### config.mk
export PLATFORM = asap7
export DESIGN_NAME = lsu_mem_controller
export DESIGN_NICKNAME = d
export VERILOG_FILES = /design/src/rtl/lsu_mem_controller.sv
export SDC_FILE = /design/constraint.sdc
export NUM_CORES = 1
export LEC_CHECK = 0
export ABC_AREA = 1
export BUFFER_PORTS_ARGS = -buffer_cell BUFx2_ASAP7_75t_R
export CAP_MARGIN = 10
export CORE_UTILIZATION = 58
export CORNER = WC
export DETAILED_ROUTE_END_ITERATION = 10
export GPL_ROUTABILITY_DRIVEN = 1
export PLACE_DENSITY = 0.89
export SLEW_MARGIN = 30
export SYNTH_ARGS = -nofsm -noshare
export SYNTH_HDL_FRONTEND = slang
export SYNTH_SLANG_ARGS = --single-unit
### constraint.sdc
# times in ps, capacitances in fF
create_clock -name clk -period 1707 [get_ports clk]
set_clock_uncertainty 5 [all_clocks]
set_input_delay 256.05 -clock clk [delete_from_list [all_inputs] [get_ports clk]]
set_output_delay 256.05 -clock clk [all_outputs]
set_load 0.5 [all_outputs]
### src/rtl/lsu_mem_controller.sv
`default_nettype none
// lsu_mem_controller: sequences one RV32 load/store at a time onto a word-wide memory port with byte enables.
// Optional macro LSU_MISALIGNED_SPLIT_EN splits misaligned H/W accesses into two word accesses.
module lsu_mem_controller #(
  parameter int DATA_WIDTH = 32,
  parameter int ADDR_WIDTH = 32
) (
  input  logic                  clk,
  input  logic                  rst,
  input  logic                  start,
  input  logic                  is_store,
  input  logic [2:0]            funct3,
  input  logic [ADDR_WIDTH-1:0] addr,
  input  logic [DATA_WIDTH-1:0] store_data,
  output logic                  busy,
  output logic                  done,
  output logic [DATA_WIDTH-1:0] load_data,
  output logic                  fault,
  output logic                  mem_req,
  output logic                  mem_we,
  output logic [ADDR_WIDTH-1:0] mem_addr,
  output logic [3:0]            mem_be,
  output logic [DATA_WIDTH-1:0] mem_wdata,
  input  logic                  mem_gnt,
  input  logic                  mem_rvalid,
  input  logic [DATA_WIDTH-1:0] mem_rdata
);

  typedef enum logic [2:0] {
    S_IDLE, S_CHECK, S_REQ, S_WAIT, S_REQ2, S_WAIT2, S_FIN, S_FLT
  } state_t;

`ifdef LSU_MISALIGNED_SPLIT_EN
  localparam int BE_W = 8;
`else
  localparam int BE_W = 4;
`endif

  state_t                  r_state, w_nxt_state;
  logic                    r_is_store;
  logic [2:0]              r_funct3;
  logic [1:0]              r_off;
  logic [1:0]              w_off;
  logic [3:0]              w_size_mask;
  logic [BE_W-1:0]         w_be_sh;
  logic [BE_W*8-1:0]       w_wdata_sh;
  logic                    w_legal, w_misal, w_go, w_latch;
  logic                    w_nxt_req, w_nxt_we, w_nxt_done, w_nxt_fault;
  logic [ADDR_WIDTH-1:0]   w_nxt_addr;
  logic [3:0]              w_nxt_be;
  logic [DATA_WIDTH-1:0]   w_nxt_wdata, w_nxt_load;
`ifdef LSU_MISALIGNED_SPLIT_EN
  logic                    r_split;
  logic [3:0]              r_be_hi;
  logic [DATA_WIDTH-1:0]   r_wdata_hi, r_rdata_lo;
  logic                    w_cap_lo;
`endif

  function automatic logic [31:0] lsu_extend(input logic [63:0] raw, input logic [1:0] off,
                                             input logic [2:0] f3);
    logic [31:0] s;
    s = 32'(raw >> {off, 3'b000});
    case (f3)
      3'b000:  lsu_extend = {{24{s[7]}}, s[7:0]};
      3'b001:  lsu_extend = {{16{s[15]}}, s[15:0]};
      3'b100:  lsu_extend = {24'b0, s[7:0]};
      3'b101:  lsu_extend = {16'b0, s[15:0]};
      default: lsu_extend = s;
    endcase
  endfunction

  always_comb begin
    w_off = addr[1:0];
    case (funct3[1:0])
      2'b00:   w_size_mask = 4'b0001;
      2'b01:   w_size_mask = 4'b0011;
      default: w_size_mask = 4'b1111;
    endcase
    w_be_sh    = BE_W'(w_size_mask) << w_off;
    w_wdata_sh = (BE_W*8)'(store_data) << {w_off, 3'b000};
    if (is_store)
      w_legal = (funct3 == 3'b000) || (funct3 == 3'b001) || (funct3 == 3'b010);
    else
      w_legal = (funct3 != 3'b011) && (funct3[2:1] != 2'b11);
    w_misal = ((funct3[1:0] == 2'b01) && w_off[0]) ||
              ((funct3[1:0] == 2'b10) && (w_off != 2'b00));
`ifdef LSU_MISALIGNED_SPLIT_EN
    w_go = w_legal;
`else
    w_go = w_legal && !w_misal;
`endif
  end

  // Outputs are registered from their next values, so a legal command issues mem_req the
  // cycle after start; only rejected commands spend a cycle in CHECK before FLT.
  always_comb begin
    w_nxt_state = r_state;
    w_nxt_req   = mem_req;
    w_nxt_we    = mem_we;
    w_nxt_addr  = mem_addr;
    w_nxt_be    = mem_be;
    w_nxt_wdata = mem_wdata;
    w_nxt_load  = load_data;
    w_nxt_done  = 1'b0;
    w_nxt_fault = 1'b0;
    w_latch     = 1'b0;
`ifdef LSU_MISALIGNED_SPLIT_EN
    w_cap_lo    = 1'b0;
`endif
    case (r_state)
      S_IDLE: if (start) begin
        w_latch = 1'b1;
        if (w_go) begin
          w_nxt_state = S_REQ;
          w_nxt_req   = 1'b1;
          w_nxt_we    = is_store;
          w_nxt_addr  = {addr[ADDR_WIDTH-1:2], 2'b00};
          w_nxt_be    = w_be_sh[3:0];
          w_nxt_wdata = w_wdata_sh[DATA_WIDTH-1:0];
        end else begin
          w_nxt_state = S_CHECK;
        end
      end
      S_CHECK: begin
        w_nxt_state = S_FLT;
        w_nxt_done  = 1'b1;
        w_nxt_fault = 1'b1;
      end
      S_REQ: if (mem_gnt) begin
        w_nxt_req   = 1'b0;
        w_nxt_state = S_WAIT;
      end
      S_WAIT: if (mem_rvalid) begin
`ifdef LSU_MISALIGNED_SPLIT_EN
        if (r_split) begin
          w_nxt_state = S_REQ2;
          w_nxt_req   = 1'b1;
          w_nxt_addr  = mem_addr + ADDR_WIDTH'(4);
          w_nxt_be    = r_be_hi;
          w_nxt_wdata = r_wdata_hi;
          w_cap_lo    = 1'b1;
        end else
`endif
        begin
          w_nxt_state = S_FIN;
          w_nxt_done  = 1'b1;
          if (!r_is_store) w_nxt_load = lsu_extend({32'b0, mem_rdata}, r_off, r_funct3);
        end
      end
`ifdef LSU_MISALIGNED_SPLIT_EN
      S_REQ2: if (mem_gnt) begin
        w_nxt_req   = 1'b0;
        w_nxt_state = S_WAIT2;
      end
      S_WAIT2: if (mem_rvalid) begin
        w_nxt_state = S_FIN;
        w_nxt_done  = 1'b1;
        if (!r_is_store) w_nxt_load = lsu_extend({mem_rdata, r_rdata_lo}, r_off, r_funct3);
      end
`endif
      S_FIN, S_FLT: w_nxt_state = S_IDLE;
      default:      w_nxt_state = S_IDLE;
    endcase
  end

  always_ff @(posedge clk or posedge rst) begin
    if (rst) r_state <= S_IDLE;
    else     r_state <= w_nxt_state;
  end

  always_ff @(posedge clk or posedge rst) begin
    if (rst) begin
      busy      <= 1'b0;
      done      <= 1'b0;
      fault     <= 1'b0;
      mem_req   <= 1'b0;
      mem_we    <= 1'b0;
      mem_addr  <= '0;
      mem_be    <= 4'b0000;
      mem_wdata <= '0;
      load_data <= '0;
    end else begin
      busy      <= (w_nxt_state != S_IDLE);
      done      <= w_nxt_done;
      fault     <= w_nxt_fault;
      mem_req   <= w_nxt_req;
      mem_we    <= w_nxt_we;
      mem_addr  <= w_nxt_addr;
      mem_be    <= w_nxt_be;
      mem_wdata <= w_nxt_wdata;
      load_data <= w_nxt_load;
    end
  end

  always_ff @(posedge clk or posedge rst) begin
    if (rst) begin
      r_is_store <= 1'b0;
      r_funct3   <= 3'b000;
      r_off      <= 2'b00;
`ifdef LSU_MISALIGNED_SPLIT_EN
      r_split    <= 1'b0;
      r_be_hi    <= 4'b0000;
      r_wdata_hi <= '0;
      r_rdata_lo <= '0;
`endif
    end else begin
      if (w_latch) begin
        r_is_store <= is_store;
        r_funct3   <= funct3;
        r_off      <= w_off;
`ifdef LSU_MISALIGNED_SPLIT_EN
        r_split    <= w_misal;
        r_be_hi    <= w_be_sh[7:4];
        r_wdata_hi <= w_wdata_sh[63:32];
`endif
      end
`ifdef LSU_MISALIGNED_SPLIT_EN
      if (w_cap_lo) r_rdata_lo <= mem_rdata;
`endif
    end
  end

endmodule
`default_nettype wire

==> reports/metrics.yaml <==
yosys:
  synth_flop_cell: "DFFASRHQNx1"
  yosys_top_cell_area_share_pct: 44.1
  synthDistinctLibCells: 27
  ys_top_cells_by_count: "INVx1 (134), DFFASRHQNx1 (111), NAND2x1 (83), OAI21x1 (81), AND2x2 (53)"
  main_area_contributors_after_synthesis: "DFFASRHQNx1 (44%), OAI21x1 (9.9%), NAND2x1 (7.6%), INVx1 (6.1%), AOI21x1 (4.9%)"
  synthesis.area_um2: 95.4
  yosysWarningCount: 1
  post_synth.cell_area_avg_um2: 0.133
  yosys.area.top_type: "DFFASRHQNx1"
  most_used_standard_cell_by_instance_count_after_synthesis: "INVx1"
  syn-instance-count: 719
  ys_async_sr_fraction_pct: 100
  synthesized_flop_and_latch_total: 111
  synth_sequential_area_ratio_pct: 44.1
clock_network:
  cts_inserted_buffers: 9
  clock_tree.root_cell: "BUFx4"
  cts_max_path_buffers: 2
  holdBufCountCts: 0
  clk_transition_reported_paths_ps: 47
  cts_tree: "built"
  cts.repair_timing.setup_buffer_count: 0
  clkSinkCount: 111
  clock_tree.htree_level_count: 3
  clk-insertion-delay-late_ps: 99
  cts_resized: 0
critical_path:
  critical_path.cell_chain: "BUFx2 -> INVx3 -> OA21x2 -> NAND2x1 -> AOI21x1 -> BUFx2 -> NOR2x1 -> AOI21x1"
  critical_path.max_fanout: 28
  worstSetupPathType: "in -> reg"
  worst-endpoint-required_ps: 1766
  critical-path-slowest-cell: "BUFx2"
  critical-path-top-delay-family: "buffers and inverters"
  cp_launch_type: "input pin"
  worst-path-buf-inv: 3
  worst_ep_arrival_time_ps: 802
  critical_path.endpoint_type: "flip-flop"
  cp_slowest_stage_delay_ps: 141
sta:
  hold_viol: 0
  fin_crit_sh_pct: 43.5
  tightest_slew_ps: 209
  finalSetupViolations: 0
  period_needed_ps: 743
  rsz0062_at_grt: "no"
  max_freq_mhz: 1350
  final-max-slew-violation-count: 0
  finalHoldWorstSlack_ps: 75.6
  max_transition_margin_pct: 34.7
  totalNegativeSetupSlack_ps: 0
finish:
  multi_input_area_um2: 42.6
  final_area_um2: 118
  n_fill_cell: 874
  area.sequential_um2: 42.1
  count_of_non_filler_cells_in_the_finished_layout: 1123
  finalNetCount: 1129
  antennaDiodeCount: 0
  drive_gt1_share_pct: 33.7
  area.growth.synth_to_final_pct: 23.6
drt:
  count_of_unresolved_drc_violations_after_routing: 0
  drtPass1Iterations: 4
  drt_iter0_markers: 259
  detail_route.vias_per_cell: 6.33
  routed-via-count: 7104
  route.detailed.wl_per_inst_um: 1.76
  routed_wl_um: 1970
  route.antenna.remaining_nets: 0
die:
  placementRows: 47
  starting_density_of_the_core_pct: 58.8
  chipHeight_um: 14.8
  io-pin-count: 210
  fp.dieW_um: 14.8
  design.die.area_um2: 220
  placeableCoreArea_um2: 162
grt:
  grt_start_max_net_pins: 70
  grt_usage_pct: 11.2
  grt-ovfl-total: 0
  grt_pass1_vias: 6701
  grt_first_pass_wirelength_um: 3260
pwr:
  p_per_area_nw_per_um2: 2630
  cellLeakagePower_nw: 1090
  vdd_drop_max_mv: 0.841
  finalPower_mw: 0.310
placed_design:
  detailed_place_hpwl_um: 1560
  numPortBuffers: 207
  cell_count_after_placement: 1103
  post_dp_cell_area_um2: 115
  place_congestion: 0.578
flow_run:
  maxCapViolCount: 0
min_path:
  min_path_type: "reg -> reg"
outcome:
  outcome: "finished, final reports clean"
[where the power goes]
group	switching, mW	total, mW	internal [mW]
clock network	0.0203	0.0334	0.0131
logic	0.0751	0.150	0.0739
registers	0.0203	0.127	0.106
total	0.116	0.310	0.193
[worst paths after layout]
path                                     from             to  slack [ps]  cells after the start
worst max-delay path                  addr[0]  mem_wdata[25]         964                      8
worst min-delay path            mem_wdata[21]  mem_wdata[21]          76                      1
worst max register to register           done  mem_wdata[25]        1108                      6
worst min register to register  mem_wdata[21]  mem_wdata[21]          76                      1
max in group asynchronous                 rst  mem_wdata[19]        1376                      3
min in group asynchronous                 rst   load_data[3]         160                      2
[stage by stage]
step                util (%)  worst slack, ps
global placement        70.3              856
floorplan                  -              923
finish                  72.7              964
detailed placement      70.7              849
CTS                     71.9              960
global route            72.7              949
[flip-flops by register name (all words and copies together) (netlist names)]
| signal | flops |
|---|---|
| busy | 1 |
| done | 1 |
| fault | 1 |
| load_data | 32 |
| mem_addr | 30 |
| mem_be | 4 |
| mem_req | 1 |
| mem_wdata | 32 |
| mem_we | 1 |
| r_funct3 | 3 |
| r_is_store | 1 |
| r_off | 2 |
| r_state | 2 |
[cells in the final DEF (no fill, tap or decap), types with 2 or more instances in the layout]
cell and instances:
AOI22x1 4, NAND2x2 2, BUFx4 10, TIELOx1 2, AND2x2 53, BUFx6f 4
AO22x1 8, INVx4 2, TIEHIx1 111, NOR2x1 50, DFFASRHQNx1 111, BUFx2 214
OA21x2 37, AOI21x1 40, BUFx16f 3, AND3x1 2, OR2x2 8, INVx1 131
OAI21x1 81, BUFx10 3, NAND2x1 83, OR3x1 26, INVx2 3, AO21x1 32
[cells by family after synthesis]
family / Yosys count / synth area share [%]
buffers and inverters: 177 / 11.2
AOI/OAI and AO/OA: 202 / 23.4
and+or+nand+nor: 227 / 21.2
other: 2 / 0.0917
DFF: 111 / 44.1
[layer usage]
layer | wire length [um] | global-route usage (%) | up-vias
M3 | 953 | 21.7 | 569
M2 | 664 | 25.5 | 3704
M1 | - | - | 2722
M4 | 263 | 4.42 | 109
M7 | 0 | 0 | -
M5 | 93 | 3.65 | 0
M6 | 0 | 0 | 0
[final cells by class]
class | count | share of cell area, %
inverter | 136 | 5.14
tie | 113 | 4.19
clock buffer | 12 | 1.19
multi-input combinational | 429 | 36.1
tap | 94 | 2.32
timing repair buffer | 224 | 14.9
clock inverter | 4 | 0.531
sequential | 111 | 35.7
(Power assumes the default switching activity.)
